This design was run with a modified .lib file in place of the original IHP SG13G2 PDK's. Gate delays, capacitances and power were changed (see the excerpt below), so these are not the results of the original IHP SG13G2. The PDK's .lef, .gds and wire RC files are unchanged.

**config.mk**
```make
export PLATFORM = ihp-sg13g2
export DESIGN_NAME = mem_bus_arbiter
export DESIGN_NICKNAME = d
export VERILOG_FILES = /design/src/rtl/mem_bus_arbiter.sv
export SDC_FILE = /design/constraint.sdc
export NUM_CORES = 1
export LEC_CHECK = 0
export ABC_CLOCK_PERIOD_IN_PS = 1300
export BUFFER_PORTS_ARGS = -buffer_cell sg13g2_buf_2
export CORE_MARGIN = 20
export CORE_UTILIZATION = 53
export DETAILED_ROUTE_END_ITERATION = 7
export LIB_FILES = /design/modified/sg13g2_stdcell_typ_1p20V_25C.lib
export PLACE_DENSITY = 0.92
export SKIP_LAST_GASP = 1
export SYNTH_ARGS = -nofsm -noshare
export SYNTH_HDL_FRONTEND = slang
export SYNTH_SLANG_ARGS = --single-unit
```
**constraint.sdc**
```tcl
create_clock -name clk -period 1.3 [get_ports clk]
set_clock_uncertainty 0.15 [all_clocks]
set_input_delay 0.065 -clock clk [delete_from_list [all_inputs] [get_ports clk]]
set_output_delay 0.065 -clock clk [all_outputs]
set_load 0.005 [all_outputs]
```
**src/rtl/mem_bus_arbiter.sv**
```systemverilog
// mem_bus_arbiter
//   Shares the external memory bus between instruction fetch and the MEM-stage
//   data path. One bus transaction at a time, data side has priority. Steers
//   store bytes onto the lanes and sign/zero-extends loads.
//
// Ports
//   clk, rst               clock, synchronous active-high reset
//   if_req_i, if_addr_i    fetch request / word-aligned fetch address
//   ramOp_i, ramAddr_i     MEM-stage op and byte address
//   storeData_i            right-justified store data
//   flush_i                pipeline flush; in-flight result is discarded
//   inst_o, inst_valid_o   fetched instruction and its valid
//   load_data_o            extended load result (0 for stores)
//   data_valid_o           MEM-stage access complete
//   bus_err_o              completed access ended in a timeout
//   stall_o                combinational pipeline freeze
//   bus_req_o ... bus_wdata_o, bus_rdata_i, bus_ack_i   memory bus
//
// state | meaning
// IDLE  | no bus transaction, arbitrating
// DATA  | MEM-stage load/store on the bus
// INST  | instruction fetch on the bus
module mem_bus_arbiter #(
  parameter int TIMEOUT = 255,
  parameter int CNT_W   = 8
) (
  input  logic        clk,
  input  logic        rst,
  input  logic        if_req_i,
  input  logic [31:0] if_addr_i,
  input  logic [3:0]  ramOp_i,
  input  logic [31:0] ramAddr_i,
  input  logic [31:0] storeData_i,
  input  logic        flush_i,
  output logic [31:0] inst_o,
  output logic        inst_valid_o,
  output logic [31:0] load_data_o,
  output logic        data_valid_o,
  output logic        bus_err_o,
  output logic        stall_o,
  output logic        bus_req_o,
  output logic        bus_we_o,
  output logic [3:0]  bus_be_o,
  output logic [31:0] bus_addr_o,
  output logic [31:0] bus_wdata_o,
  input  logic [31:0] bus_rdata_i,
  input  logic        bus_ack_i
);

  localparam logic [3:0] MEM_NOP = 4'd0, MEM_LB = 4'd1, MEM_LBU = 4'd2,
                         MEM_LH  = 4'd3, MEM_LHU = 4'd4, MEM_LW = 4'd5,
                         MEM_SB  = 4'd6, MEM_SH  = 4'd7, MEM_SW = 4'd8;

  // Abort at the edge that ends the TIMEOUT-th cycle with bus_req_o high.
  localparam logic [CNT_W-1:0] CNT_LAST = CNT_W'(TIMEOUT - 1);

  typedef enum logic [1:0] {IDLE, DATA, INST} state_t;

  state_t             state_q, state_d;
  logic [CNT_W-1:0]   cnt_q, cnt_d;
  logic               req_q, req_d, we_q, we_d, drop_q, drop_d;
  logic [3:0]         be_q, be_d, op_q, op_d;
  logic [1:0]         off_q, off_d;
  logic [31:0]        addr_q, addr_d, wdata_q, wdata_d;
  logic [31:0]        inst_q, inst_d, load_q, load_d;
  logic               iv_q, iv_d, dv_q, dv_d, err_q, err_d;
  logic               data_pend, advance, done, discard;
  logic               unused_if_addr;

  assign unused_if_addr = ^if_addr_i[1:0];

  function automatic logic [3:0] lane_be(input logic [3:0] op, input logic [1:0] off);
    case (op)
      MEM_LB, MEM_LBU, MEM_SB: lane_be = 4'b0001 << off;
      MEM_LH, MEM_LHU, MEM_SH: lane_be = off[1] ? 4'b1100 : 4'b0011;
      default:                 lane_be = 4'b1111;
    endcase
  endfunction

  function automatic logic [31:0] lane_wdata(input logic [3:0] op, input logic [31:0] d);
    case (op)
      MEM_SB:  lane_wdata = {4{d[7:0]}};
      MEM_SH:  lane_wdata = {2{d[15:0]}};
      MEM_SW:  lane_wdata = d;
      default: lane_wdata = 32'd0;
    endcase
  endfunction

  function automatic logic [31:0] load_ext(input logic [3:0] op, input logic [1:0] off,
                                           input logic [31:0] rd);
    logic [31:0] r;
    r = rd >> {off, 3'b000};
    case (op)
      MEM_LB:  load_ext = {{24{r[7]}}, r[7:0]};
      MEM_LBU: load_ext = {24'd0, r[7:0]};
      MEM_LH:  load_ext = {{16{r[15]}}, r[15:0]};
      MEM_LHU: load_ext = {16'd0, r[15:0]};
      MEM_LW:  load_ext = r;
      default: load_ext = 32'd0;
    endcase
  endfunction

  assign data_pend = (ramOp_i != MEM_NOP);
  assign stall_o   = (data_pend & ~dv_q) | (if_req_i & ~iv_q);
  assign advance   = ~stall_o;
  assign done      = bus_ack_i | (cnt_q == CNT_LAST);
  assign discard   = drop_q | flush_i;

  always_comb begin
    state_d = state_q;
    cnt_d   = cnt_q;
    req_d   = req_q;
    we_d    = we_q;
    be_d    = be_q;
    addr_d  = addr_q;
    wdata_d = wdata_q;
    op_d    = op_q;
    off_d   = off_q;
    drop_d  = drop_q;
    inst_d  = inst_q;
    load_d  = load_q;
    iv_d    = iv_q;
    dv_d    = dv_q;
    err_d   = err_q;

    if (advance || flush_i) begin
      iv_d  = 1'b0;
      dv_d  = 1'b0;
      err_d = 1'b0;
    end

    case (state_q)
      IDLE: begin
        if (data_pend && !dv_q && !flush_i) begin
          state_d = DATA;
          req_d   = 1'b1;
          we_d    = (ramOp_i == MEM_SB) || (ramOp_i == MEM_SH) || (ramOp_i == MEM_SW);
          be_d    = lane_be(ramOp_i, ramAddr_i[1:0]);
          addr_d  = {ramAddr_i[31:2], 2'b00};
          wdata_d = lane_wdata(ramOp_i, storeData_i);
          op_d    = ramOp_i;
          off_d   = ramAddr_i[1:0];
          cnt_d   = '0;
          drop_d  = 1'b0;
        end else if (if_req_i && !iv_q && !flush_i) begin
          state_d = INST;
          req_d   = 1'b1;
          we_d    = 1'b0;
          be_d    = 4'b1111;
          addr_d  = {if_addr_i[31:2], 2'b00};
          wdata_d = 32'd0;
          op_d    = MEM_NOP;
          off_d   = 2'b00;
          cnt_d   = '0;
          drop_d  = 1'b0;
        end
      end
      DATA, INST: begin
        cnt_d = cnt_q + 1'b1;
        if (flush_i) drop_d = 1'b1;
        if (done) begin
          state_d = IDLE;
          req_d   = 1'b0;
          we_d    = 1'b0;
          be_d    = 4'b0000;
          addr_d  = 32'd0;
          wdata_d = 32'd0;
          drop_d  = 1'b0;
          if (!discard) begin
            if (state_q == DATA) begin
              dv_d   = 1'b1;
              load_d = bus_ack_i ? load_ext(op_q, off_q, bus_rdata_i) : 32'd0;
            end else begin
              iv_d   = 1'b1;
              inst_d = bus_ack_i ? bus_rdata_i : 32'd0;
            end
            // err stays set until advance so a held timed-out result keeps its flag
            if (!bus_ack_i) err_d = 1'b1;
          end
        end
      end
      default: state_d = IDLE;
    endcase
  end

  always_ff @(posedge clk) begin
    if (rst) begin
      state_q <= IDLE;
      cnt_q   <= '0;
      req_q   <= 1'b0;
      we_q    <= 1'b0;
      be_q    <= 4'b0000;
      addr_q  <= 32'd0;
      wdata_q <= 32'd0;
      op_q    <= MEM_NOP;
      off_q   <= 2'b00;
      drop_q  <= 1'b0;
      inst_q  <= 32'd0;
      load_q  <= 32'd0;
      iv_q    <= 1'b0;
      dv_q    <= 1'b0;
      err_q   <= 1'b0;
    end else begin
      state_q <= state_d;
      cnt_q   <= cnt_d;
      req_q   <= req_d;
      we_q    <= we_d;
      be_q    <= be_d;
      addr_q  <= addr_d;
      wdata_q <= wdata_d;
      op_q    <= op_d;
      off_q   <= off_d;
      drop_q  <= drop_d;
      inst_q  <= inst_d;
      load_q  <= load_d;
      iv_q    <= iv_d;
      dv_q    <= dv_d;
      err_q   <= err_d;
    end
  end

  assign inst_o       = inst_q;
  assign inst_valid_o = iv_q;
  assign load_data_o  = load_q;
  assign data_valid_o = dv_q;
  assign bus_err_o    = err_q;
  assign bus_req_o    = req_q;
  assign bus_we_o     = we_q;
  assign bus_be_o     = be_q;
  assign bus_addr_o   = addr_q;
  assign bus_wdata_o  = wdata_q;

endmodule

```
**ihp-sg13g2_excerpts/config.mk**
```make
# Some lines of ihp-sg13g2/config.mk
# A value set with ?= is a default, which the design's own settings replace.
export DONT_USE_CELLS += \
sg13g2_lgcp_1 \
sg13g2_sighold \
sg13g2_slgcp_1 \
sg13g2_dfrbp_2
export MIN_ROUTING_LAYER    ?= Metal2
export MAX_ROUTING_LAYER    ?= Metal5
```
**ihp-sg13g2_excerpts/tech.lef**
```lef
# Some lines of ihp-sg13g2/lef/sg13g2_tech.lef
LAYER Metal2
  TYPE ROUTING ;
  DIRECTION VERTICAL ;
  PITCH 0.48 ;
  WIDTH 0.20 ;
END Metal2
LAYER Metal3
  TYPE ROUTING ;
  DIRECTION HORIZONTAL ;
  PITCH 0.42 ;
  WIDTH 0.20 ;
END Metal3
LAYER Metal4
  TYPE ROUTING ;
  DIRECTION VERTICAL ;
  PITCH 0.48 ;
  WIDTH 0.20 ;
END Metal4
LAYER Metal5
  TYPE ROUTING ;
  DIRECTION HORIZONTAL ;
  PITCH 0.42 ;
  WIDTH 0.20 ;
END Metal5
# Some lines of ihp-sg13g2/lef/sg13g2_stdcell.lef
SITE CoreSite
  CLASS CORE ;
  SIZE 0.48 BY 3.78 ;
END CoreSite
```
**ihp-sg13g2_excerpts/setRC.tcl**
```tcl
# Some lines of ihp-sg13g2/setRC.tcl
# Resistance in kohm and capacitance in pF, per um of wire. Final timing uses extracted values instead.
set_layer_rc -layer Metal2 -resistance 2.53519E-03 -capacitance 1.69121E-04
set_layer_rc -layer Metal3 -resistance 1.54329E-03 -capacitance 1.82832E-04
set_layer_rc -layer Metal4 -resistance 6.31424E-04 -capacitance 1.66454E-04
set_layer_rc -layer Metal5 -resistance 6.84051E-04 -capacitance 8.57431E-05
set_wire_rc -signal -resistance 2.07259E-03 -capacitance 1.73072E-04
set_wire_rc -clock -resistance 2.48603E-03 -capacitance 1.44812E-04
```
**ihp-sg13g2_excerpts/modified/cells.lib**
```liberty
/* modified .lib (not the original values) */
/* An excerpt, not the whole library; the values are the modified ones that the flow read. It holds,
   for a selection of cell families, the type with the most total area after synthesis (run 1). It
   also covers part of the worst setup path after synthesis (run 1). Delay tables are given for some
   arcs of that path, cut to the rows and columns near its slews and loads. Where several tables fit
   an arc's edges, the slowest sets its delay; tables that set no delay on this path are left out.
   Further tables are examples, with their first few index points only. Everything else is left out.
   */
/* /design/modified/sg13g2_stdcell_typ_1p20V_25C.lib (modified) */
library (sg13g2_stdcell_typ_1p20V_25C) {
  delay_model : table_lookup;
  capacitive_load_unit (1,pf);
  leakage_power_unit : "1pW";
  time_unit : "1ns";
  voltage_unit : "1V";
  nom_voltage : 1.2;
  power_lut_template (POWER_7x7ds1) {
    variable_1 : input_transition_time;
    variable_2 : total_output_net_capacitance;
  }
  lu_table_template (TIMING_DELAY_7x7ds1) {
    variable_1 : input_net_transition;
    variable_2 : total_output_net_capacitance;
  }
  power_lut_template (passive_POWER_7x1ds1) {
    variable_1 : input_transition_time;
  }
  cell (sg13g2_a21o_1) {
    area : 12.7008;
    pin (X) {
      direction : "output";
      function : "((A1*A2)+B1)";
      max_capacitance : 0.3;
      timing () {
        related_pin : "B1";
        timing_sense : positive_unate;
        timing_type : combinational;
        when : "(A1 * !A2)";
        cell_fall (TIMING_DELAY_7x7ds1) {
          index_1 ("0.0186, 0.0966");
          index_2 ("0.001, 0.0234");
          values ( \
            "0.0603939, 0.103685", \
            "0.0821085, 0.125648" \
          );
        }
      }
    }
    pin (A1) {
      direction : "input";
      capacitance : 0.00323392;
    }
    pin (A2) {
      direction : "input";
      capacitance : 0.00334073;
    }
    pin (B1) {
      direction : "input";
      capacitance : 0.00313164;
    }
  }
  cell (sg13g2_a21oi_1) {
    area : 9.072;
    cell_leakage_power : 60.6728;
    pin (Y) {
      direction : "output";
      function : "!((A1*A2)+B1)";
      max_capacitance : 0.3;
      timing () {
        related_pin : "B1";
        timing_sense : negative_unate;
        timing_type : combinational;
        when : "(A1 * !A2)";
        cell_fall (TIMING_DELAY_7x7ds1) {
          index_1 ("0.0186, 0.0966, 0.174");
          index_2 ("0.001, 0.0234");
          values ( \
            "0.0149149, 0.0498166", \
            "0.0295125, 0.0807504", \
            "0.0372804, 0.103863" \
          );
        }
      }
      internal_power () {
        related_pin : "B1";
        rise_power (POWER_7x7ds1) {
          index_1 ("0.0186, 0.0966");
          index_2 ("0.001, 0.0234");
          values ( \
            "0.00145515, 0.00174549", \
            "0.00141658, 0.00158401" \
          );
        }
      }
    }
    pin (A1) {
      direction : "input";
      capacitance : 0.00358656;
    }
    pin (A2) {
      direction : "input";
      capacitance : 0.00362889;
    }
    pin (B1) {
      direction : "input";
      capacitance : 0.00342517;
    }
  }
  cell (sg13g2_and2_1) {
    area : 9.072;
    cell_leakage_power : 71.5572;
    pin (X) {
      direction : "output";
      function : "(A*B)";
      max_capacitance : 0.3;
      timing () {
        related_pin : "A";
        timing_sense : positive_unate;
        timing_type : combinational;
        cell_rise (TIMING_DELAY_7x7ds1) {
          index_1 ("0.0186, 0.0966, 0.174");
          index_2 ("0.001, 0.0234, 0.039");
          values ( \
            "0.0556899, 0.113469, 0.150179", \
            "0.0827292, 0.141326, 0.177972", \
            "0.100473, 0.159764, 0.1966" \
          );
        }
      }
    }
    pin (A) {
      direction : "input";
      capacitance : 0.00236458;
    }
    pin (B) {
      direction : "input";
      capacitance : 0.00235859;
    }
  }
  cell (sg13g2_buf_1) {
    area : 7.2576;
    cell_leakage_power : 72.8092;
    pin (X) {
      direction : "output";
      function : "A";
      max_capacitance : 0.3;
    }
    pin (A) {
      direction : "input";
      capacitance : 0.00303294;
    }
  }
  cell (sg13g2_buf_2) {
    area : 9.072;
    pin (X) {
      direction : "output";
      function : "A";
      max_capacitance : 0.6;
      timing () {
        related_pin : "A";
        timing_sense : positive_unate;
        timing_type : combinational;
        cell_rise (TIMING_DELAY_7x7ds1) {
          index_1 ("0.0186, 0.0966");
          index_2 ("0.001, 0.0468");
          values ( \
            "0.0426119, 0.0959135", \
            "0.0710664, 0.125189" \
          );
        }
        cell_fall (TIMING_DELAY_7x7ds1) {
          index_1 ("0.0186, 0.0966");
          index_2 ("0.001, 0.0468, 0.078");
          values ( \
            "0.0463963, 0.0931517, 0.119857", \
            "0.0739698, 0.121713, 0.148483" \
          );
        }
      }
    }
    pin (A) {
      direction : "input";
      capacitance : 0.00350981;
    }
  }
  cell (sg13g2_buf_4) {
    area : 14.5152;
    pin (X) {
      direction : "output";
      function : "A";
      max_capacitance : 1.2;
      timing () {
        related_pin : "A";
        timing_sense : positive_unate;
        timing_type : combinational;
        cell_rise (TIMING_DELAY_7x7ds1) {
          index_1 ("0.0186, 0.0966");
          index_2 ("0.001, 0.0936");
          values ( \
            "0.0538557, 0.111319", \
            "0.0855471, 0.143909" \
          );
        }
      }
    }
    pin (A) {
      direction : "input";
      capacitance : 0.00496088;
    }
  }
  cell (sg13g2_dfrbpq_1) {
    area : 48.9888;
    cell_leakage_power : 367.572;
    pin (Q) {
      direction : "output";
      function : "IQ";
      max_capacitance : 0.3;
      timing () {
        related_pin : "CLK";
        timing_sense : non_unate;
        timing_type : rising_edge;
        cell_rise (TIMING_DELAY_7x7ds1) {
          index_1 ("0.0186, 0.0966");
          index_2 ("0.001, 0.0234");
          values ( \
            "0.0828454, 0.117425", \
            "0.102758, 0.137642" \
          );
        }
      }
    }
    pin (CLK) {
      direction : "input";
      capacitance : 0.00362828;
      internal_power () {
        rise_power (passive_POWER_7x1ds1) {
          index_1 ("0.0186, 0.0966");
          values ( \
            "0.00927931, 0.00895482" \
          );
        }
      }
    }
    pin (D) {
      direction : "input";
      capacitance : 0.0018597;
    }
    pin (RESET_B) {
      direction : "input";
      capacitance : 0.00666352;
    }
    ff (IQ,IQN) {
      clear : "RESET_B'";
      clocked_on : "CLK";
      next_state : "D";
    }
  }
  cell (sg13g2_inv_1) {
    area : 5.4432;
    cell_leakage_power : 28.9815;
    pin (Y) {
      direction : "output";
      function : "!(A)";
      max_capacitance : 0.3;
      timing () {
        related_pin : "A";
        timing_sense : negative_unate;
        timing_type : combinational;
        cell_rise (TIMING_DELAY_7x7ds1) {
          index_1 ("0.0186, 0.0966");
          index_2 ("0.001, 0.0234");
          values ( \
            "0.0162461, 0.0670686", \
            "0.0314684, 0.100629" \
          );
        }
      }
    }
    pin (A) {
      direction : "input";
      capacitance : 0.00289612;
    }
  }
  cell (sg13g2_mux2_1) {
    area : 18.144;
    cell_leakage_power : 98.5356;
    pin (X) {
      direction : "output";
      function : "(!S*A0)+(S*A1)";
      max_capacitance : 0.3;
      timing () {
        related_pin : "A0";
        timing_sense : positive_unate;
        timing_type : combinational;
        cell_rise (TIMING_DELAY_7x7ds1) {
          index_1 ("0.0186, 0.0966, 0.174");
          index_2 ("0.001, 0.0234");
          values ( \
            "0.0676534, 0.128128", \
            "0.0980647, 0.158824", \
            "0.118759, 0.180283" \
          );
        }
      }
    }
    pin (A0) {
      direction : "input";
      capacitance : 0.00369813;
    }
    pin (A1) {
      direction : "input";
      capacitance : 0.00383653;
    }
    pin (S) {
      direction : "input";
      capacitance : 0.00671691;
    }
  }
  cell (sg13g2_nand2_1) {
    area : 7.2576;
    cell_leakage_power : 38.9979;
    pin (Y) {
      direction : "output";
      function : "!(A*B)";
      max_capacitance : 0.3;
      timing () {
        related_pin : "A";
        timing_sense : negative_unate;
        timing_type : combinational;
        cell_rise (TIMING_DELAY_7x7ds1) {
          index_1 ("0.0186, 0.0966, 0.174");
          index_2 ("0.001, 0.0234, 0.039");
          values ( \
            "0.0131764, 0.050379, 0.0754557", \
            "0.0253492, 0.0751175, 0.101089", \
            "0.031424, 0.0947186, 0.123792" \
          );
        }
      }
      internal_power () {
        related_pin : "B";
        rise_power (POWER_7x7ds1) {
          index_1 ("0.0186, 0.0966, 0.174");
          index_2 ("0.001, 0.0234, 0.039");
          values ( \
            "0.00161125, 0.00173311, 0.00171273", \
            "0.00148524, 0.00162067, 0.00162496", \
            "0.00158133, 0.00156973, 0.00160038" \
          );
        }
      }
    }
    pin (A) {
      direction : "input";
      capacitance : 0.00279935;
    }
    pin (B) {
      direction : "input";
      capacitance : 0.00288878;
    }
  }
  cell (sg13g2_nor2b_1) {
    area : 9.072;
    cell_leakage_power : 48.1955;
    pin (Y) {
      direction : "output";
      function : "!(A+!B_N)";
      max_capacitance : 0.3;
      timing () {
        related_pin : "A";
        timing_sense : negative_unate;
        timing_type : combinational;
        cell_rise (TIMING_DELAY_7x7ds1) {
          index_1 ("0.0186, 0.0966, 0.174");
          index_2 ("0.001, 0.0234");
          values ( \
            "0.0187207, 0.0890866", \
            "0.0308747, 0.107781", \
            "0.0374266, 0.125505" \
          );
        }
      }
    }
    pin (A) {
      direction : "input";
      capacitance : 0.00368358;
    }
    pin (B_N) {
      direction : "input";
      capacitance : 0.00285507;
    }
  }
  cell (sg13g2_o21ai_1) {
    area : 9.072;
    cell_leakage_power : 65.8528;
    pin (Y) {
      direction : "output";
      function : "!((A1+A2)*B1)";
      max_capacitance : 0.3;
      timing () {
        related_pin : "A1";
        timing_sense : negative_unate;
        timing_type : combinational;
        cell_rise (TIMING_DELAY_7x7ds1) {
          index_1 ("0.0186, 0.0966");
          index_2 ("0.001, 0.0234");
          values ( \
            "0.0401049, 0.134176", \
            "0.057209, 0.153619" \
          );
        }
      }
    }
    pin (A1) {
      direction : "input";
      capacitance : 0.00380985;
    }
    pin (A2) {
      direction : "input";
      capacitance : 0.00377488;
    }
    pin (B1) {
      direction : "input";
      capacitance : 0.00362688;
    }
  }
  cell (sg13g2_or3_1) {
    area : 12.7008;
    cell_leakage_power : 49.9884;
    pin (X) {
      direction : "output";
      function : "(A+B+C)";
      max_capacitance : 0.3;
    }
    pin (A) {
      direction : "input";
      capacitance : 0.00308713;
    }
    pin (B) {
      direction : "input";
      capacitance : 0.00300788;
    }
    pin (C) {
      direction : "input";
      capacitance : 0.00285967;
    }
  }
  cell (sg13g2_or4_1) {
    area : 14.5152;
    pin (X) {
      direction : "output";
      function : "(A+B+C+D)";
      max_capacitance : 0.3;
      timing () {
        related_pin : "B";
        timing_sense : positive_unate;
        timing_type : combinational;
        cell_fall (TIMING_DELAY_7x7ds1) {
          index_1 ("0.0186, 0.0966");
          index_2 ("0.001, 0.0234, 0.039");
          values ( \
            "0.161379, 0.23875, 0.275451", \
            "0.184987, 0.262497, 0.29936" \
          );
        }
      }
      timing () {
        related_pin : "D";
        timing_sense : positive_unate;
        timing_type : combinational;
        cell_rise (TIMING_DELAY_7x7ds1) {
          index_1 ("0.0186, 0.0966");
          index_2 ("0.001, 0.0234");
          values ( \
            "0.0511538, 0.11026", \
            "0.0841454, 0.144077" \
          );
        }
      }
    }
    pin (A) {
      direction : "input";
      capacitance : 0.00307954;
    }
    pin (B) {
      direction : "input";
      capacitance : 0.00297161;
    }
    pin (C) {
      direction : "input";
      capacitance : 0.00293262;
    }
    pin (D) {
      direction : "input";
      capacitance : 0.00283493;
    }
  }
  cell (sg13g2_tiehi) {
    area : 7.2576;
    cell_leakage_power : 24.9684;
    pin (L_HI) {
      direction : "output";
      function : "1";
    }
  }
  cell (sg13g2_xor2_1) {
    area : 14.5152;
    cell_leakage_power : 110.89;
    pin (X) {
      direction : "output";
      function : "(A^B)";
      max_capacitance : 0.3;
      timing () {
        related_pin : "A";
        timing_sense : non_unate;
        timing_type : combinational;
        cell_rise (TIMING_DELAY_7x7ds1) {
          index_1 ("0.0186, 0.0966");
          index_2 ("0.001, 0.0234");
          values ( \
            "0.0416956, 0.135374", \
            "0.0620111, 0.158875" \
          );
        }
      }
    }
    pin (A) {
      direction : "input";
      capacitance : 0.00545801;
    }
    pin (B) {
      direction : "input";
      capacitance : 0.00487883;
    }
  }
}
```
(results with the modified .lib)
* Cells and area after synthesis (run 1), for the excerpt's cell types
** Cells by type
- dfrbpq_1 :: number 152, total area 7446.3 um2
- nand2_1 :: number 151, total area 1095.9 um2
- a21oi_1 :: number 99, total area 898.1 um2
- o21ai_1 :: number 68, total area 616.9 um2
- a21o_1 :: number 42, total area 533.4 um2
- buf_1 :: number 55, total area 399.2 um2
- mux2_1 :: number 19, total area 344.7 um2
- nor2b_1 :: number 24, total area 217.7 um2
- buf_2 :: number 19, total area 172.4 um2
- inv_1 :: number 29, total area 157.9 um2
- xor2_1 :: number 7, total area 101.6 um2
- buf_4 :: number 6, total area 87.1 um2
- and2_1 :: number 6, total area 54.4 um2
- or3_1 :: number 3, total area 38.1 um2
- or4_1 :: number 2, total area 29.0 um2
- tiehi :: number 1, total area 7.3 um2
- other types (18) :: number 248, total area 2626.5 um2
- total :: number 931, total area 14826.5 um2

* Worst setup path after synthesis (run 1), arc by arc
OpenSTA, ideal clock, no wires.
** Launch
- Kind :: input port to flip-flop
- Arrival at the input port :: 0.0650 ns
** Arcs
- buf_8 :: arc A -> X, edges fall -> fall, slew at the input 0.0000 ns, load 0.0210 pF, cell delay 0.0465 ns, arrival at the output 0.1115 ns
- or4_1 :: arc B -> X, edges fall -> fall, slew at the input 0.0174 ns, load 0.0034 pF, cell delay 0.1695 ns, arrival at the output 0.2810 ns
- buf_2 :: arc A -> X, edges fall -> fall, slew at the input 0.0387 ns, load 0.0154 pF, cell delay 0.0683 ns, arrival at the output 0.3493 ns
- a22oi_1 :: arc B1 -> Y, edges fall -> rise, slew at the input 0.0282 ns, load 0.0036 pF, cell delay 0.0509 ns, arrival at the output 0.4002 ns
- buf_2 :: arc A -> X, edges rise -> rise, slew at the input 0.0479 ns, load 0.0186 pF, cell delay 0.0739 ns, arrival at the output 0.4741 ns
- or4_1 :: arc D -> X, edges rise -> rise, slew at the input 0.0380 ns, load 0.0052 pF, cell delay 0.0704 ns, arrival at the output 0.5445 ns
- buf_4 :: arc A -> X, edges rise -> rise, slew at the input 0.0323 ns, load 0.0350 pF, cell delay 0.0806 ns, arrival at the output 0.6250 ns
- buf_8 :: arc A -> X, edges rise -> rise, slew at the input 0.0394 ns, load 0.0351 pF, cell delay 0.0603 ns, arrival at the output 0.6854 ns
- a21oi_1 :: arc B1 -> Y, edges rise -> fall, slew at the input 0.0241 ns, load 0.0031 pF, cell delay 0.0192 ns, arrival at the output 0.7046 ns
- a21o_1 :: arc B1 -> X, edges fall -> fall, slew at the input 0.0264 ns, load 0.0019 pF, cell delay 0.0642 ns, arrival at the output 0.7688 ns
** At the end point
- Arrival time :: 0.7688 ns
- Data required time :: 1.0883 ns
- Setup slack :: 0.3195 ns

(results with the modified .lib)
==> impl_metrics.csv, run 1 <==
group,metric,value,unit
placement,place_ws,0.07161,ns
timing,worst_pin_slew,0.3504,ns
critical_path,cp.arrival,1.45,ns
clock_tree,htreeDepth,5,
timing,finalMaxSlewViolations,0,
global_routing,grt_pass1_wl,83490,µm
synth,synth_seq_cells,152,
global_routing,antenna_found_initial,0,
finish,multi_input_area,0.006405,mm²
finish,drive_gt1_frac,0.2216,
placement,port_buffers,270,
pwr,p_per_area,532.7,mW/mm²
floorplanning,design.core.area,0.02715,mm²
status,outcome,"complete, but fails checks",
critical_path,cp.required,1.39,ns
finish,register_area,0.007450,mm²
detailed_routing,vias,10984,
pwr,p_sw,3093,µW
status,violations,"fanout limit, setup timing",
placement,gp_congestion,0.6253,
clock_tree,cts_buffers,49,
synth,synth_most_common_cell,"dfrbpq_1",
detailed_routing,drtIter0Drc,1264,
synth,ys_types,34,
timing,slew_headroom,0.8602,
synth,synth_top_area_share,0.5022,
timing,drv_fanout,1,
pwr,leakage,0.2841,µW
finish,nFillCells,785,
timing,fin_ws,-0.05770,ns
finish,antenna_cells,0,
floorplanning,n_tap_cell,0,
pwr,p_comb_frac,0.117,
pwr,peakVddDrop,8.499,mV
detailed_routing,via_per_inst,6.743,
timing,setup_viol,12,
synth,syn_area_per_cell,15.93,µm²
critical_path,crit_fanout,7,
hold_path,min_path_type,"reg2reg",
floorplanning,rows,43,
pwr,pwr-share-clk,0.432,
clock_tree,clk_latency,0.31,ns
timing,max_freq,736.5,MHz
synth,synth_flop_cell,"dfrbpq_1",
synth,ys_seq_area_frac,0.5022,
floorplanning,die_h,207.3,µm
run,maxCapViolCount,0,
detailed_routing,route.detailed.drc,0,
pwr,p_sw_frac,0.2512,
synth,synthTopCellsByArea,"dfrbpq_1 (50%), nand2_1 (7.4%), a21oi_1 (6.1%)",
detailed_routing,antenna_left,0,
placement,place_hpwl,31620,µm
synth,netlist_top_cells_count,"dfrbpq_1 (152), nand2_1 (151), a21oi_1 (99), nand3_1 (77), o21ai_1 (68)",
global_routing,grt_max_degree,17,
synth,synth_area,0.01483,mm²
finish,syn_to_final_growth,55.93,%
critical_path,end_kind,"register",
clock_tree,path_clk_slew,0.02,ns
pwr,power_frac_seq,0.451,
clock_tree,root_buffer,"buf_8",
floorplanning,initial_utilization,0.5461,
critical_path,worst_setup_path_start_kind,"input pin",
global_routing,grt-ovfl-total,0,
timing,hold_viol,0,
detailed_routing,wl_per_cell,36.60,µm
synth,ys_warn_count,1,
floorplanning,die_area,0.04296,mm²
clock_tree,cts_tree,"done",
clock_tree,clockBufferDepth,3,
synth,netlist_instances,931,
detailed_routing,drt_wl_total,59620,µm
critical_path,critical_path_class,"in2reg",
global_routing,track_usage,0.1784,
timing,whs,0.008560,ns
clock_tree,clock-sinks,152,
detailed_routing,first_pass_iters,5,
pwr,p_int,9222,µW
synth,yosys.area.top_type,"dfrbpq_1",
timing,period_share,1.044,
timing,rsz0062_at_grt,"true",
floorplanning,die_w,207.3,µm
floorplanning,ios,275,
timing,finalCriticalPeriod,1.358,ns
global_routing,grt_pass1_vias,10309,
finish,fin_nets,1760,
placed cells by master, fill, tap and decap left out, types with 3 or more instances in the layout:
cell type      instances
buf_2                290
dlygate4sd3_1        179
tiehi                152
nand2_1              151
dfrbpq_1             150
buf_1                107
a21oi_1               99
nand3_1               77
o21ai_1               68
nand3b_1              52
a21o_1                42
buf_8                 37
nand2b_1              29
inv_1                 27
nor2b_1               23
nor3_1                20
a22oi_1               20
mux2_1                19
buf_16                16
nor2_1                15
nand4_1                9
xor2_1                 7
and2_1                 4
nor4_1                 3
xnor2_1                3
or3_1                  3
buf_4                  3
routing by layer:
metal,routed length [µm],up-vias,global-route usage
Metal5,239,-,0.0004107
Metal2,26770,5091,0.4589
Metal4,11800,46,0.07351
Metal3,20810,1291,0.2175
Metal1,-,4556,-
critical path: stages:
cell and delay, ns:
dlygate4sd3_1 0.28, buf_2 0.06, nor2b_2 0.07, a22oi_1 0.08, or4_2 0.30, buf_1 0.10, buf_2 0.08, a21oi_1 0.07
dlygate4sd3_1 0.29, a21o_1 0.05
power groups by stage:
| stage | clock (µW) | sequential (µW) | combinational [µW] |
|---|---|---|---|
| floorplan | 0 | 5560 | 574 |
| global placement | 0 | 5570 | 925 |
| detailed placement | 0 | 5580 | 955 |
| CTS | 5160 | 5540 | 1220 |
| finish | 5320 | 5560 | 1440 |
| global route | 5520 | 5560 | 1510 |
worst paths after layout:
check	slack, ns	end	start	cells after the start
worst min-delay path	0.009	bus_wdata_o[22]	bus_wdata_o[22]	2
worst min register to register	0.009	bus_wdata_o[22]	bus_wdata_o[22]	2
worst max-delay path	-0.06	bus_addr_o[28]	if_req_i	10
worst max register to register	-0.04	bus_addr_o[28]	data_valid_o	8
timing repair:
item / 4_1_cts / 5_1_grt
setup buffers: 0 / 17
resized for setup: 0 / 26
hold buffers: 177 / 5
hold endpoints to repair: 145 / 5
setup endpoints to repair: 0 / 55
metrics by stage:
step | std cells | util | cell area [µm²] | power (µW) | setup TNS, ns
floorplan | 1083 | - | 15930 | 6130 | 0
global placement | 1377 | 0.6784 | 18420 | 6493 | 0
finish | 1629 | 0.8516 | 23120 | 12320 | -0.4105
CTS | 1611 | 0.8430 | 22890 | 11930 | 0
global route | 1629 | 0.8516 | 23120 | 12590 | -0.4720
detailed placement | 1377 | 0.6784 | 18420 | 6530 | 0
flip-flops by register name, indices dropped and copies added (netlist names), 4 cells and up:
register and count:
bus_be_o 4, load_data_o 32, bus_addr_o 30, cnt_q 8
op_q 4, inst_o 32, bus_wdata_o 32
logic make-up (layout without fill, tap and decap cells):
logic type                after synthesis  after routing  share of synthesized area
and+or+nand+nor                       400            400                     0.2418
AOI/OAI and AO/OA                     232            232                     0.1557
DFF                                   152            152                     0.5022
buffers and inverters                 116            662                    0.06621
muxes                                  19             19                    0.02325
xor gates and xnor gates               10             10                   0.009790
other                                   2            154                  0.0009790
final cells by class:
type / count / share of cell area
repair buffers: 576 / 0.2773
tie cells: 154 / 0.04834
multi-input cells: 661 / 0.2770
flip-flops and latches: 152 / 0.3222
clock buffers: 57 / 0.06819
inverters: 29 / 0.006984
(Power assumes the default switching activity.)
==> inputs of run 2 (changes only) <==
--- a/config.mk
+++ b/config.mk
@@ -6,9 +6,11 @@
 export NUM_CORES = 1
 export LEC_CHECK = 0
 export ABC_CLOCK_PERIOD_IN_PS = 1300
-export BUFFER_PORTS_ARGS = -buffer_cell sg13g2_buf_2
+export BUFFER_PORTS_ARGS = -buffer_cell sg13g2_buf_1
+export CELL_PAD_IN_SITES_DETAIL_PLACEMENT = 0
+export CELL_PAD_IN_SITES_GLOBAL_PLACEMENT = 1
 export CORE_MARGIN = 20
-export CORE_UTILIZATION = 53
+export CORE_UTILIZATION = 41
 export DETAILED_ROUTE_END_ITERATION = 7
 export LIB_FILES = /design/modified/sg13g2_stdcell_typ_1p20V_25C.lib
 export PLACE_DENSITY = 0.92
(results with the modified .lib)
==> run 2 against run 1 <==
  * The run ends with fanout limit unresolved
  * Non-clock buffer count decreased by 21
  * Hold slack got worse by 0.0018 ns
  * Clock-buffer cell count unchanged
  * Design area decreased by 3.5%
  * Clock power decreased by 3%
  * Cell count decreased by 1.3%
  * Flip-flop and latch count unchanged
  * Fmax increased by 5.5%
  * Combinational power decreased by 15%
  * Critical path type unchanged
  * Largest cell class unchanged
  * Largest power group unchanged
  * Highest routed layer unchanged
==> impl_metrics.csv, run 2 (synthesis results as in run 1) <==
group,metric,value,unit
global_routing,antenna_found_initial,0,
run,maxCapViolCount,0,
placement,gp_congestion,0.6181,
critical_path,slowest_delay,0.27,ns
detailed_routing,first_pass_iters,5,
critical_path,critical_path_class,"in2reg",
finish,mostFrequentLayoutCell,"buf_1",
clock_tree,clockBufferDepth,3,
detailed_routing,drtIter0Drc,706,
critical_path,worstReg2RegEnd,"bus_addr_o[31]",
critical_path,end_kind,"register",
status,outcome,"complete, but fails checks",
global_routing,track_usage,0.1082,
placement,port_buffers,270,
critical_path,cp.required,1.39,ns
detailed_routing,antenna_left,0,
critical_path,reg2regPathDepth,7,
clock_tree,path_clk_slew,0.02,ns
clock_tree,cts_tree,"done",
timing,finalCriticalPeriod,1.287,ns
timing,period_share,0.9898,
floorplanning,ios,275,
floorplanning,die_h,230.2,µm
finish,utilization,0.6353,
floorplanning,design.core.area,0.03512,mm²
clock_tree,clock-sinks,152,
detailed_routing,drt_wl_total,44260,µm
hold_path,min_from,"load_data_o[3]",
timing,setup_viol,0,
finish,antenna_cells,0,
global_routing,grt_pass1_vias,9324,
hold_path,min_path_type,"reg2reg",
finish,fin_nets,1739,
detailed_routing,via_per_inst,5.731,
floorplanning,rows,49,
pwr,leakage,0.4820,µW
timing,tns,0,ns
timing,rsz0062_at_grt,"true",
global_routing,grt_pass1_wl,65050,µm
critical_path,worst_path_max_delay_cell,"dlygate4sd3_1",
timing,worst_pin_slew,0.3379,ns
floorplanning,die_area,0.05298,mm²
timing,finalMaxSlewViolations,0,
detailed_routing,vias,9215,
critical_path,worst_setup_path_start_kind,"input pin",
critical_path,r2r_setup_slack,0.02,ns
critical_path,crit_path_cell_trace,"dlygate4sd3_1 > buf_1 > nor2b_1 > nand4_1 > buf_1 > nor3_1 > nand2_1 > nand3_1 > dlygate4sd3_1",
timing,whs,0.006719,ns
timing,max_freq,777.2,MHz
clock_tree,cts_buffers,49,
status,violations,"fanout limit",
timing,drv_fanout,1,
global_routing,grt-ovfl-total,0,
placement,place_hpwl,31730,µm
critical_path,cp.arrival,1.38,ns
floorplanning,initial_utilization,0.4222,
finish,final_cell_mix,"buf_1 (369), dlygate4sd3_1 (163), dfrbpq_1 (152), tiehi (152), nand2_1 (151)",
clock_tree,htreeDepth,5,
clock_tree,clk_latency,0.30,ns
global_routing,grt_max_degree,17,
hold_path,hold_depth,2,
floorplanning,die_w,230.2,µm
pwr,p_per_area,535.0,mW/mm²
timing,slew_headroom,0.8652,
detailed_routing,wl_per_cell,27.52,µm
hold_path,hold_end,"load_data_o[3]",
floorplanning,n_tap_cell,0,
detailed_routing,route.detailed.drc,0,
clock_tree,root_buffer,"buf_8",
finish,syn_to_final_growth,50.48,%
pwr,peakVddDrop,12.76,mV
critical_path,timing.rr.start,"state_q[1]",
finish,drive_gt1_frac,0.05410,
timing,hold_viol,0,
critical_path,crit_fanout,8,
-- run 2: stage by stage --
step                total power [µW]  instance area [µm²]  std cells  worst slack, ns
global placement                6473                17980       1382           0.1432
detailed placement              6488                17980       1382           0.1265
finish                         11940                22310       1608          0.01330
floorplan                       6130                15930       1083           0.3195
global route                   12320                22310       1608         -0.03550
CTS                            11920                22200       1601          0.01065
-- run 2: cell type report --
cell class,instances,area [µm²]
clock buffers,57,1577
fillers,1694,12810
repair buffers,555,5614
tie cells,154,1118
multi-input cells,661,6399
inverters,29,157.9
flip-flops and latches,152,7446
-- run 2: power by group --
group / internal, µW / total (µW) / switching, µW
registers: 5480 / 5540 / 59.3
clock network: 3170 / 5170 / 2000
logic: 511 / 1230 / 719
total: 9160 / 11900 / 2780
-- run 2: how the worst max path moves through the flow --
stage	to	start	cells past startpoint	slack (ns)
floorplan	bus_addr_o[28]	ramOp_i[0]	10	0.32
detailed placement	bus_req_o	ramOp_i[0]	7	0.13
CTS	load_data_o[28]	cnt_q[2]	8	0.01
global placement	bus_addr_o[4]	ramOp_i[0]	7	0.14
finish	load_data_o[28]	bus_ack_i	9	0.01
global route	load_data_o[28]	bus_ack_i	9	-0.04
-- run 2: worst max-delay path, delay by kind of cell --
family / cells / cell delay, ns
buffers and inverters: 4 / 0.78
AND/OR/NAND/NOR: 5 / 0.53
-- run 2: repair_timing --
action | CTS | global route
setup endpoints to repair | 0 | 47
hold endpoints to repair | 147 | 2
resized for setup | 0 | 13
hold buffers | 162 | 2
setup buffers | 0 | 7
-- run 2: routing by layer --
metal	share of wire	wire (µm)	track usage
Metal3	0.43	19200	0.1660
Metal4	0.084	3719	0.01749
Metal2	0.48	21290	0.2611
Metal5	0.0012	53	0
==> inputs of run 3 (changes only) <==
--- a/config.mk
+++ b/config.mk
@@ -5,7 +5,7 @@
 export SDC_FILE = /design/constraint.sdc
 export NUM_CORES = 1
 export LEC_CHECK = 0
-export ABC_CLOCK_PERIOD_IN_PS = 1300
+export ABC_CLOCK_PERIOD_IN_PS = 1200
 export BUFFER_PORTS_ARGS = -buffer_cell sg13g2_buf_1
 export CELL_PAD_IN_SITES_DETAIL_PLACEMENT = 0
 export CELL_PAD_IN_SITES_GLOBAL_PLACEMENT = 1
==> constraint.sdc (replaced) <==
create_clock -name clk -period 1.2 [get_ports clk]
set_clock_uncertainty 0.15 [all_clocks]
set_input_delay 0.06 -clock clk [delete_from_list [all_inputs] [get_ports clk]]
set_output_delay 0.06 -clock clk [all_outputs]
set_load 0.005 [all_outputs]
(results with the modified .lib)
==> run 3 against run 2 <==
  * The flow still finishes with violations (fanout limit)
  * Clock-buffer cell count unchanged
  * Core utilization up 0.19 points
  * Die area unchanged
  * Power up 8.6%
==> impl_metrics.csv, run 3 (synthesis results as in run 1) <==
group,metric,value,unit
clock_tree,cts_buffers,49,
timing,slew_headroom,0.8766,
detailed_routing,via_per_inst,5.745,
floorplanning,die_h,230.2,µm
finish,fin_nets,1742,
placement,port_buffers,270,
timing,whs,0.003763,ns
timing,worst_pin_slew,0.3093,ns
timing,fin_ws,0.01759,ns
clock_tree,cts_tree,"done",
timing,setup_viol,0,
finish,nFillCells,1690,
floorplanning,rows,49,
critical_path,cp.required,1.29,ns
clock_tree,clock-sinks,152,
critical_path,end_kind,"register",
critical_path,crit_fanout,8,
run,maxCapViolCount,0,
pwr,p_int,9934,µW
finish,multi_input_area,0.006388,mm²
pwr,peakVddDrop,11.22,mV
floorplanning,ios,275,
global_routing,grt_pass1_vias,9318,
placement,gp_congestion,0.6147,
clock_tree,clk_latency,0.30,ns
timing,rsz0062_at_grt,"false",
global_routing,grt_max_degree,17,
clock_tree,clockBufferDepth,3,
status,violations,"fanout limit",
finish,drive_gt1_frac,0.05587,
detailed_routing,antenna_left,0,
timing,hold_viol,0,
critical_path,worst_setup_path_start_kind,"input pin",
finish,syn_to_final_growth,50.92,%
pwr,leakage,0.4810,µW
timing,tns,0,ns
detailed_routing,first_pass_iters,5,
pwr,p_sw,3033,µW
timing,finalCriticalPeriod,1.182,ns
critical_path,critical_path_class,"in2reg",
timing,finalMaxSlewViolations,0,
global_routing,antenna_found_initial,0,
floorplanning,design.core.area,0.03512,mm²
clock_tree,root_buffer,"buf_8",
clock_tree,path_clk_slew,0.02,ns
detailed_routing,drt_wl_total,45600,µm
placement,place_ws,0.05305,ns
placement,place_hpwl,31990,µm
hold_path,min_path_type,"reg2reg",
timing,max_freq,845.7,MHz
global_routing,track_usage,0.1130,
pwr,power_frac_seq,0.463,
pwr,p_comb_frac,0.105,
global_routing,grt_pass1_wl,67480,µm
floorplanning,initial_utilization,0.4222,
status,outcome,"complete, but fails checks",
finish,utilization,0.6372,
timing,period_share,0.9853,
finish,register_area,0.007446,mm²
floorplanning,die_w,230.2,µm
floorplanning,n_tap_cell,0,
floorplanning,die_area,0.05298,mm²
pwr,pwr-share-clk,0.432,
global_routing,grt-ovfl-total,0,
clock_tree,cts_setup_buffers,0,
detailed_routing,vias,9256,
detailed_routing,drtIter0Drc,647,
detailed_routing,wl_per_cell,28.30,µm
pwr,p_per_area,579.5,mW/mm²
pwr,finalPower,12970,µW
timing,drv_fanout,1,
pwr,p_sw_frac,0.2339,
clock_tree,htreeDepth,5,
detailed_routing,route.detailed.drc,0,
finish,final_cell_mix,"buf_1 (366), dlygate4sd3_1 (165), dfrbpq_1 (152), tiehi (152), nand2_1 (151)",
finish,mostFrequentLayoutCell,"buf_1",
critical_path,cp.arrival,1.27,ns
finish,antenna_cells,0,
## run 3: final timing paths
check / startpoint / endpoint / slack, ns / cells past startpoint
worst max-delay path: bus_ack_i / inst_o[2] / 0.02 / 8
worst min-delay path: load_data_o[6] / load_data_o[6] / 0.004 / 2
worst max register to register: state_q[1] / bus_addr_o[30] / 0.04 / 7
worst min register to register: load_data_o[6] / load_data_o[6] / 0.004 / 2
## run 3: final cells by class
class	instances	area share
Sequential cell	152	0.3328
Inverter	29	0.007054
Multi-Input combinational cell	661	0.2855
Timing Repair Buffer	558	0.2543
Tie cell	154	0.04995
Clock buffer	57	0.07046
## run 3: power by group through the flow
| stage | sequential [µW] | clock (µW) | combinational [µW] |
|---|---|---|---|
| global route | 6010 | 5890 | 1480 |
| floorplan | 6020 | 0 | 622 |
| CTS | 6000 | 5660 | 1290 |
| detailed placement | 6040 | 0 | 1020 |
| finish | 6000 | 5600 | 1360 |
| global placement | 6030 | 0 | 1010 |
## run 3: metal layers
metal | GRT usage | wire, µm | part of all wire
Metal4 | 0.01549 | 3888 | 0.085
Metal5 | 0.0007310 | 131 | 0.0029
Metal3 | 0.1716 | 19360 | 0.42
Metal2 | 0.2768 | 22210 | 0.49
## run 3: critical path, cell delays in order
cell           delay [ns]
dlygate4sd3_1        0.28
buf_1                0.14
buf_2                0.13
buf_1                0.10
buf_1                0.13
nand3_1              0.07
dlygate4sd3_1        0.31
a21oi_1              0.05
## run 3: metrics by stage
step	instance area, µm²	std cells
after global routing	22380	1611
after global placement	18100	1390
final	22380	1611
after detailed placement	18100	1390
after CTS	22370	1612
after floorplan	15930	1083
## run 3: what timing repair did
action	4_1_cts	5_1_grt
gates resized for setup	0	8
endpoints found under the hold margin	148	0
hold buffers	165	0
setup endpoints to repair	0	14
